`config.mk`:
```
export PLATFORM = asap7
export DESIGN_NAME = calc_entry_fsm
export DESIGN_NICKNAME = d
export VERILOG_FILES = /design/src/rtl/calc_entry_fsm.sv
export SDC_FILE = /design/constraint.sdc
export NUM_CORES = 1
export LEC_CHECK = 0
export BUFFER_PORTS_ARGS = -buffer_cell BUFx3_ASAP7_75t_R
export CORE_MARGIN = 1
export CORE_UTILIZATION = 33
export CORNER = BC
export DETAILED_ROUTE_END_ITERATION = 8
export SETUP_SLACK_MARGIN = 5.0
export SLEW_MARGIN = 40
export SYNTH_ARGS = -nofsm -noshare
export SYNTH_HDL_FRONTEND = slang
export SYNTH_SLANG_ARGS = --single-unit
```
`constraint.sdc`:
```
# times in ps, capacitances in fF
create_clock -name clk -period 589 [get_ports clk]
set_clock_uncertainty 15 [all_clocks]
set_input_delay 29.45 -clock clk [delete_from_list [all_inputs] [get_ports clk]]
set_output_delay 29.45 -clock clk [all_outputs]
set_load 2 [all_outputs]
```
`src/rtl/calc_entry_fsm.sv`:
```
// Key-entry sequencer in front of the add/sub datapath: gathers A, op, B from key pulses,
// drives the adder operands, captures its result and supports chained/repeat operations.
module calc_entry_fsm #(
    parameter int WIDTH      = 6,
    parameter int DIGIT_BITS = 4
) (
    input  logic             clk,
    input  logic             rst,
    input  logic             key_valid,
    input  logic [4:0]       key_code,
    output logic             key_ready,
    output logic [WIDTH-1:0] a,
    output logic [WIDTH-1:0] b,
    output logic             sub_sel,
    input  logic [WIDTH-1:0] result_in,
    output logic [WIDTH-1:0] res,
    output logic             result_valid,
    output logic [WIDTH-1:0] disp,
    output logic [1:0]       state
);

    typedef enum logic [1:0] {
        ENTER_A = 2'd0,
        ENTER_B = 2'd1,
        EXEC    = 2'd2,
        SHOW    = 2'd3
    } state_t;

    state_t                      cur, nxt;
    logic [WIDTH-1:0]            a_nxt, b_nxt, res_nxt, disp_nxt;
    logic                        sub_nxt, rv_nxt, clear;
    logic                        accept, is_digit, is_add, is_sub, is_eq, is_clr;
    logic [WIDTH+DIGIT_BITS-1:0] a_sh, b_sh;
    logic [WIDTH-1:0]            digit;

    assign accept   = key_valid && key_ready;
    assign is_digit = (key_code <= 5'h0F);
    assign is_add   = (key_code == 5'h10);
    assign is_sub   = (key_code == 5'h11);
    assign is_eq    = (key_code == 5'h12);
    assign is_clr   = (key_code == 5'h13);
    // Shifting left drops the oldest digit bits off the top; no saturation.
    assign a_sh     = {a, key_code[DIGIT_BITS-1:0]};
    assign b_sh     = {b, key_code[DIGIT_BITS-1:0]};
    assign digit    = a_sh[WIDTH-1:0] & WIDTH'((1 << DIGIT_BITS) - 1);

    always_ff @(posedge clk) begin
        if (rst) begin
            cur          <= ENTER_A;
            a            <= '0;
            b            <= '0;
            sub_sel      <= 1'b0;
            res          <= '0;
            disp         <= '0;
            result_valid <= 1'b0;
        end else begin
            cur          <= nxt;
            a            <= a_nxt;
            b            <= b_nxt;
            sub_sel      <= sub_nxt;
            res          <= res_nxt;
            disp         <= disp_nxt;
            result_valid <= rv_nxt;
        end
    end

    always_comb begin
        nxt      = cur;
        a_nxt    = a;
        b_nxt    = b;
        sub_nxt  = sub_sel;
        res_nxt  = res;
        disp_nxt = disp;
        rv_nxt   = 1'b0;
        clear    = 1'b0;
        case (cur)
            ENTER_A: if (accept) begin
                if (is_digit) begin
                    a_nxt    = a_sh[WIDTH-1:0];
                    disp_nxt = a_sh[WIDTH-1:0];
                end else if (is_add || is_sub) begin
                    sub_nxt  = is_sub;
                    b_nxt    = '0;
                    disp_nxt = '0;
                    nxt      = ENTER_B;
                end else if (is_clr) begin
                    clear = 1'b1;
                end
            end
            ENTER_B: if (accept) begin
                if (is_digit) begin
                    b_nxt    = b_sh[WIDTH-1:0];
                    disp_nxt = b_sh[WIDTH-1:0];
                end else if (is_add || is_sub) begin
                    sub_nxt = is_sub;
                end else if (is_eq) begin
                    nxt = EXEC;
                end else if (is_clr) begin
                    clear = 1'b1;
                end
            end
            EXEC: begin
                res_nxt  = result_in;
                disp_nxt = result_in;
                rv_nxt   = 1'b1;
                nxt      = SHOW;
            end
            SHOW: if (accept) begin
                if (is_digit) begin
                    a_nxt    = digit;
                    b_nxt    = '0;
                    sub_nxt  = 1'b0;
                    disp_nxt = digit;
                    nxt      = ENTER_A;
                end else if (is_add || is_sub) begin
                    a_nxt    = res;
                    b_nxt    = '0;
                    sub_nxt  = is_sub;
                    disp_nxt = '0;
                    nxt      = ENTER_B;
                end else if (is_eq) begin
                    a_nxt = res;
                    nxt   = EXEC;
                end else if (is_clr) begin
                    clear = 1'b1;
                end
            end
            default: clear = 1'b1;
        endcase
        // 'C' and corrupted state both land on the reset image.
        if (clear) begin
            nxt      = ENTER_A;
            a_nxt    = '0;
            b_nxt    = '0;
            sub_nxt  = 1'b0;
            res_nxt  = '0;
            disp_nxt = '0;
            rv_nxt   = 1'b0;
        end
    end

    always_comb begin
        key_ready = (cur != EXEC);
        state     = cur;
    end

endmodule

```
==> flow_summary.ini, run 1 <==
[drt]
drtPass1Iterations = 3
vias = 1769
routedWlPerCell_um = 1.77
via_per_inst = 6.10
drc_errors = 0
first_iter_violations = 39
routed_wl_um = 514
ant_nets = 0

[worst_hold_path]
min_path_type = input pin to flop

[synth]
netlist_area_um2 = 22.7
synth_warnings = 1
synth_area_leaders = DFFHQNx1 36%, OA211x2 9.2%, INVx1 6.4%
synth_seq_cells = 28
synth_top_cell_area_share_pct = 36.0
seq_area_frac_synth_pct = 36.0
postSynthAreaPerCell_um2 = 0.120
synth_top_cell_by_area = DFFHQNx1
syn_inst = 189
synth_nets = 203
yosys.cell_types.count = 30

[power]
power_leakage_uw = 0.0180
ir_drop_uv = 1170
power_density_mw_per_mm2 = 5100
power_uw = 142

[critical_path]
worstPathRequired_ps = 603
critPathCaptureType = flop
path_class = flop to flop
cpMaxStageDelayCell = DFFHQNx1
arrival_ps = 318
cpMostUsedCell = OA211x2
crit_fanout = 28
path_cells = INVx1 > OA211x2 > AOI21x1 > OA211x2 > AO22x1
startpoint_type = flop
slowest_delay_ps = 71

[cts]
clkTransAtPathRegs_ps = 37
cts_root_buf = BUFx2
htreeDepth = 1
cts_resized = 0
post-cts-setup-buffers = 0
cts_buffers = 3
cts_tree = built
clkLatencyLatePin_ps = 39
hold_buffers = 4
clock-sinks = 28
ctsLongestPathBuffers = 2

[cells_and_area]
fillers = 363
nNetsFinal = 245
final_cell_mix = 42 x BUFx3, 33 x INVx1, 28 x DFFHQNx1, 18 x OA211x2, 11 x NAND2x1
final_core_util_pct = 41.7
drive_above_1_share_pct = 43.0
synthToLayoutAreaGrowth_pct = 22.9
final_common_cell = BUFx3
n_antenna_cell = 0

[floorplan]
ios = 43
core.rowCount = 30
initial_core_util_pct = 33.9
die_area_um2 = 106
die_y_um = 10.3
core_area_um2 = 66.9
fp.dieW_um = 10.3

[sta]
drv_slew = 0
slew_headroom_pct = 63.3
setup_viol = 0
worstMarginPinSlew_ps = 117
fmax_mhz = 3290
period_minus_slack_ps = 304
hold_violations = 0
fin_setup_tns_ps = 0
post-route-period-util_pct = 51.6
rsz0062_at_grt = no

[place]
place_congestion = 0.517
port_buffers = 42
hpwl_um = 379

[run_status]
status = complete, no violations

[global_route]
grt_use_total_pct = 5.88
grt_pass1_vias = 1663
grt_max_degree = 29
grt_first_pass_wirelength_um = 824
overflow = 0

[flow_run]
max_cap_viol_count = 0
sequential cells by signal, indices dropped and copies added, names as in the netlist:
signal / cells
state: 2
b: 6
a: 6
result_valid: 1
sub_sel: 1
res: 6
disp: 6
critical path, delay by kind of cell (launching register included):
family | cells | cell delay, ps
flip-flops | 1 | 71
AO/OA/AOI/OAI | 4 | 151
buffers and inverters | 1 | 50
layer usage:
| layer | global-route usage, % | up-vias | wire (um) | share of wire (%) |
|---|---|---|---|---|
| M1 | - | 726 | - | - |
| M2 | 14.2 | 901 | 217 | 42 |
| M3 | 10.7 | 122 | 224 | 44 |
| M4 | 2.40 | 20 | 58 | 11 |
| M5 | 1.36 | 0 | 13 | 2.5 |
| M6 | 0 | 0 | 0 | 0 |
| M7 | 0 | - | 0 | 0 |
final cells by class:
class | count | area, um^2 | area share (%)
Multi-Input combinational cell | 114 | 11.9 | 42.6
Sequential cell | 28 | 8.16 | 29.3
Timing Repair Buffer | 49 | 4.18 | 15.0
Tap cell | 60 | 1.75 | 6.27
Inverter | 35 | 1.57 | 5.65
Clock buffer | 4 | 0.335 | 1.20
power breakdown:
part | internal, uW | total, uW | switching [uW]
clock | 11.1 | 33.6 | 22.5
sequential | 75.6 | 78.2 | 2.55
combinational | 15.7 | 30.5 | 14.8
total | 102 | 142 | 39.9
kinds of logic after synthesis:
family / Yosys count / synth area share [%]
AO/OA/AOI/OAI: 60 / 30.3
flip-flops: 28 / 36.0
buffers and inverters: 47 / 11.7
XOR/XNOR: 1 / 0.706
AND/OR/NAND/NOR: 53 / 21.4
path summary, 6_finish.rpt:
path	slack, ps	endpoint	start	cells after the start
setup reg to reg	285	disp[2]$_SDFFE_PP0P_	state[0]$_SDFFE_PP0P_	5
hold / removal	2	b[3]$_SDFFE_PP0P_	key_code[3]	4
setup / recovery	285	disp[2]$_SDFFE_PP0P_	state[0]$_SDFFE_PP0P_	5
hold reg to reg	33	disp[3]$_SDFFE_PP0P_	disp[3]$_SDFFE_PP0P_	2
Yosys cell counts:
cell and instances:
NOR3x1 1, AND2x2 10, AO32x2 1, OA21x2 9, AO221x1 1, AO22x1 3
INVx3 1, DFFHQNx1 28, OR4x1 1, XNOR2x2 1, NOR2x1 10, AOI21x1 2
OAI21x1 3, BUFx3 4, AND3x1 9, INVx1 33, AO21x1 10, OA22x2 1
OAI22x1 5, OR2x2 1, OR3x1 7, OA211x2 18, BUFx2 6, INVx2 1
BUFx6f 2, NAND2x1 11, AO32x1 6, AO22x2 1, AND4x1 1, AND2x4 2
stage by stage:
stage / setup WS (ps) / area [um^2] / hold WS [ps] / std cells
2_1_floorplan: 395 / 22.7 / 10.9 / 189
3_3_place_gp: 291 / 27.0 / 24.2 / 279
3_5_place_dp: 287 / 27.0 / 23.7 / 279
4_1_cts: 288 / 27.7 / 0.841 / 287
5_1_grt: 273 / 27.9 / 0.846 / 290
6_report: 285 / 27.9 / 1.50 / 290
No activity file was read; power rests on OpenSTA's default activity.
==> run 2: changes to the inputs <==
==> constraint.sdc (replaced) <==
# times in ps, capacitances in fF
create_clock -name clk -period 290 [get_ports clk]
set_clock_uncertainty 15 [all_clocks]
set_input_delay 14.5 -clock clk [delete_from_list [all_inputs] [get_ports clk]]
set_output_delay 14.5 -clock clk [all_outputs]
set_load 2 [all_outputs]
==> run 2 against run 1 <==
  * Sequential share of layout area decreased by 1.7 points
  * Maximum frequency rose by 18%
  * Flip-flop and latch count unchanged
  * Die area stayed put
  * Core utilization up 2.6 points
  * Clock power up 74%
  * Sequential power increased by 100%
  * Combinational power up 130%
==> flow_summary.ini, run 2 (synthesis gave the netlist of run 1 again) <==
[run_status]
status = complete, no violations

[place]
hpwl_um = 399
dp_cells = 283
port_buffers = 42
place_congestion = 0.509

[power]
power_uw = 286
power_density_mw_per_mm2 = 9660
power_leakage_uw = 0.0193
ir_drop_uv = 2040

[cts]
clkLatencyLatePin_ps = 38
cts_buffers = 3
ctsLongestPathBuffers = 2
clock-sinks = 28
post-cts-setup-buffers = 0
cts_tree = built
htreeDepth = 1
cts_root_buf = BUFx2
clkTransAtPathRegs_ps = 36
cts_resized = 0
hold_buffers = 28

[drt]
drc_errors = 0
first_iter_violations = 70
drtPass1Iterations = 3
via_per_inst = 6.00
routedWlPerCell_um = 1.71
routed_wl_um = 537
vias = 1884
ant_nets = 0

[critical_path]
crit_fanout = 13
r2r-start = state[1]$_SDFFE_PP0P_
cpMaxStageDelayCell = DFFHQNx1
path_class = flop to flop
arrival_ps = 273
worstPathRequired_ps = 305
critPathCaptureType = flop
cpMostUsedCell = OA211x2
startpoint_type = flop
path_cells = NOR2x1 > OA211x2 > OAI21x1 > OA211x2
crit_path_start = state[1]$_SDFFE_PP0P_
slowest_delay_ps = 67
crit_family = compound AO/OA/AOI/OAI gates
critPathBufInv = 0

[global_route]
grt_pass1_vias = 1831
overflow = 0
grt_max_degree = 19
grt_use_total_pct = 6.27
grt_first_pass_wirelength_um = 873

[cells_and_area]
instances_no_fill = 314
final_core_util_pct = 44.3
final_common_cell = BUFx3
synthToLayoutAreaGrowth_pct = 30.6
n_antenna_cell = 0
nNetsFinal = 270
drive_above_1_share_pct = 48.4
final_cell_mix = 46 x BUFx3, 33 x INVx1, 31 x BUFx2, 28 x DFFHQNx1, 18 x OA211x2

[sta]
slew_headroom_pct = 74.9
fin_setup_tns_ps = 0
hold_violations = 0
fmax_mhz = 3870
setup_viol = 0
worstMarginPinSlew_ps = 80.5
post-route-period-util_pct = 89.0
rsz0062_at_grt = no
period_minus_slack_ps = 258
drv_slew = 0

[floorplan]
core_area_um2 = 66.9
initial_core_util_pct = 33.9
die_area_um2 = 106
fp.dieW_um = 10.3
ios = 43
core.rowCount = 30
die_y_um = 10.3

[worst_hold_path]
min_path_type = input pin to flop
hp-start = key_code[2]

[flow_run]
max_cap_viol_count = 0
[run 2: cell types whose count changed in the layout (fill, tap and decap cells not counted)]
cell    previous run  this run
BUFx3             42        46
BUFx2             10        31
BUFx4f             1         0
[run 2: stage by stage]
step	instance area [um^2]	hold slack [ps]	setup WS, ps
global route	29.7	0.161	19.5
global placement	27.4	9.00	37.9
detailed placement	27.4	8.69	34.0
CTS	29.7	0.410	32.0
floorplan	22.7	-4.10	95.9
finish	29.7	1.21	31.9
[run 2: final cells by class]
cell class / instances / area (um^2)
Fill cell: 374 / 37.3
Multi-Input combinational cell: 114 / 11.9
Sequential cell: 28 / 8.16
Timing Repair Buffer: 74 / 6.07
Tap cell: 60 / 1.75
Clock buffer: 3 / 0.219
Inverter: 35 / 1.57
[run 2: per-layer routing]
layer	global-route usage (%)	up-vias	routed length (um)
M4	2.47	20	51
M6	0	0	0
M5	1.60	0	14
M7	0	-	0
M3	12.4	102	252
M1	-	775	-
M2	14.0	987	219
[run 2: worst min-delay path, cell delays in order]
cell and delay [ps]:
BUFx2 10, BUFx3 16, AND3x1 12, OA21x2 16
[run 2: worst paths after layout]
kind                                to  slack [ps]  cells after the start
setup reg to reg     a[4]$_SDFFE_PP0P_          32                      4
setup / recovery     a[4]$_SDFFE_PP0P_          32                      4
hold reg to reg   disp[1]$_SDFFE_PP0P_          33                      2
hold / removal       b[2]$_SDFFE_PP0P_           1                      4
[run 2: power by group]
group / internal, uW / total (uW) / switching [uW]
sequential: 154 / 158 / 4.30
clock: 14.3 / 58.4 / 44.1
combinational: 37.2 / 70.2 / 33.0
==> run 3: changes to the inputs <==
--- a/config.mk
+++ b/config.mk
@@ -10,6 +10,7 @@
 export CORE_UTILIZATION = 33
 export CORNER = BC
 export DETAILED_ROUTE_END_ITERATION = 8
+export MAX_ROUTING_LAYER = M5
 export SETUP_SLACK_MARGIN = 5.0
 export SLEW_MARGIN = 40
 export SYNTH_ARGS = -nofsm -noshare
==> run 3 against run 2 <==
  * Wire length down 0.56%
  * Non-clock buffer count up 1
  * Cell count up 0.64%
  * First-iteration DRC count fell by 20%
  * Final area increased by 0.64%
  * Hold slack got worse by 0.42 ps
  * Register-to-register slack better by 7 ps
  * Sequential power hardly changed
  * Sequential share of layout area down 0.17 points
  * Worst setup slack better by 6.9 ps
  * Via count about the same
  * Core utilization increased by 0.28 points
  * Critical endpoint unchanged
  * Largest power group unchanged
==> flow_summary.ini, run 3 (synthesis gave the netlist of run 1 again) <==
[sta]
post-route-period-util_pct = 86.6
hold_ws_ps = 0.799
fin_setup_tns_ps = 0
period_minus_slack_ps = 251
drv_slew = 0
fmax_mhz = 3980
rsz0062_at_grt = no
fin_ws_ps = 38.8
worstMarginPinSlew_ps = 79.0
slew_headroom_pct = 75.3
hold_violations = 0
setup_viol = 0

[cts]
cts_buffers = 3
post-cts-setup-buffers = 0
ctsLongestPathBuffers = 2
htreeDepth = 1
cts_root_buf = BUFx2
cts_resized = 0
cts_tree = built
clkLatencyLatePin_ps = 39
clkTransAtPathRegs_ps = 37
hold_buffers = 29
clock-sinks = 28

[critical_path]
path_cells = NOR2x1 > OA211x2 > OAI21x1 > OA211x2
crit_path_start = state[1]$_SDFFE_PP0P_
cpMostUsedCell = OA211x2
timing.reg2reg.setup_slack_ps = 39
path_class = flop to flop
crit_fanout = 13
critPathBufInv = 0
reg2reg_depth = 4
cpMaxStageDelayCell = DFFHQNx1
r2r_end = a[4]$_SDFFE_PP0P_
worstPathRequired_ps = 307
startpoint_type = flop
slowest_delay_ps = 65
critPathCaptureType = flop
arrival_ps = 269
r2r-start = state[1]$_SDFFE_PP0P_
crit_family = compound AO/OA/AOI/OAI gates

[drt]
first_iter_violations = 56
routedWlPerCell_um = 1.69
drc_errors = 0
routed_wl_um = 534
ant_nets = 0
vias = 1883
drtPass1Iterations = 3
via_per_inst = 5.96

[place]
place_congestion = 0.527
place_area_um2 = 27.4
hpwl_um = 400
port_buffers = 42
pre_cts_slack_ps = 38.6

[floorplan]
die_area_um2 = 106
core.rowCount = 30
ios = 43
die_y_um = 10.3
initial_core_util_pct = 33.9
core_area_um2 = 66.9
fp.dieW_um = 10.3

[power]
power_leakage_uw = 0.0195
ir_drop_uv = 2330
power_density_mw_per_mm2 = 9980

[worst_hold_path]
hp-start = key_code[2]
whs_endpoint = b[2]$_SDFFE_PP0P_
min_path_type = input pin to flop
holdPathStages = 4

[cells_and_area]
final_cell_area_um2 = 29.8
synthToLayoutAreaGrowth_pct = 31.5
n_antenna_cell = 0
fillers = 363
nNetsFinal = 271
drive_above_1_share_pct = 48.8
final_cell_mix = 46 x BUFx3, 33 x INVx1, 32 x BUFx2, 28 x DFFHQNx1, 18 x OA211x2
final_core_util_pct = 44.6
final_common_cell = BUFx3

[global_route]
overflow = 0
grt_use_total_pct = 8.03
grt_pass1_vias = 1836
grt_first_pass_wirelength_um = 876
grt_max_degree = 19

[flow_run]
max_cap_viol_count = 0

[run_status]
status = complete, no violations
==> run 3: cell count changes in the layout (fill, tap and decap cells not counted) <==
cell,delta
BUFx2,+1
BUFx4f,+1
==> run 3: area by class of cell <==
type	count	area, um^2	share of cell area (%)
tap	60	1.75	5.86
timing repair buffer	75	6.14	20.6
inverter	35	1.57	5.28
multi-input combinational	114	11.9	39.8
sequential	28	8.16	27.4
clock buffer	4	0.335	1.12
==> run 3: tightest hold or removal path: cells and delay by family <==
kind	cells	cell delay, ps
AOI/OAI and AO/OA	1	16
and+or+nand+nor	1	13
buffers and inverters	2	26
==> run 3: routing by layer <==
| layer | vias to the layer above | track usage (%) | wire length (um) |
|---|---|---|---|
| M1 | 778 | - | - |
| M2 | 978 | 15.1 | 230 |
| M3 | 109 | 12.0 | 249 |
| M4 | 18 | 1.72 | 43 |
| M5 | 0 | 1.09 | 10 |
| M6 | 0 | - | 0 |
| M7 | - | - | 0 |
==> run 3: where the power goes <==
group,switching [uW],total [uW],internal (uW)
sequential,4.37,158,154
clock,46.9,69.5,22.6
combinational,33.0,70.4,37.4
==> run 3: metrics by stage <==
stage,power (uW),std cells
after floorplan,206,189
after global placement,226,283
after detailed placement,226,283
after CTS,299,316
after global routing,305,316
final,298,316
==> run 3: worst max-delay path by stage <==
stage	to	cells past startpoint
4_1_cts	a[4]$_SDFFE_PP0P_	4
3_3_place_gp	a[4]$_SDFFE_PP0P_	5
6_report	a[4]$_SDFFE_PP0P_	4
3_5_place_dp	a[2]$_SDFFE_PP0P_	5
2_1_floorplan	b[3]$_SDFFE_PP0P_	7
5_1_grt	a[4]$_SDFFE_PP0P_	4
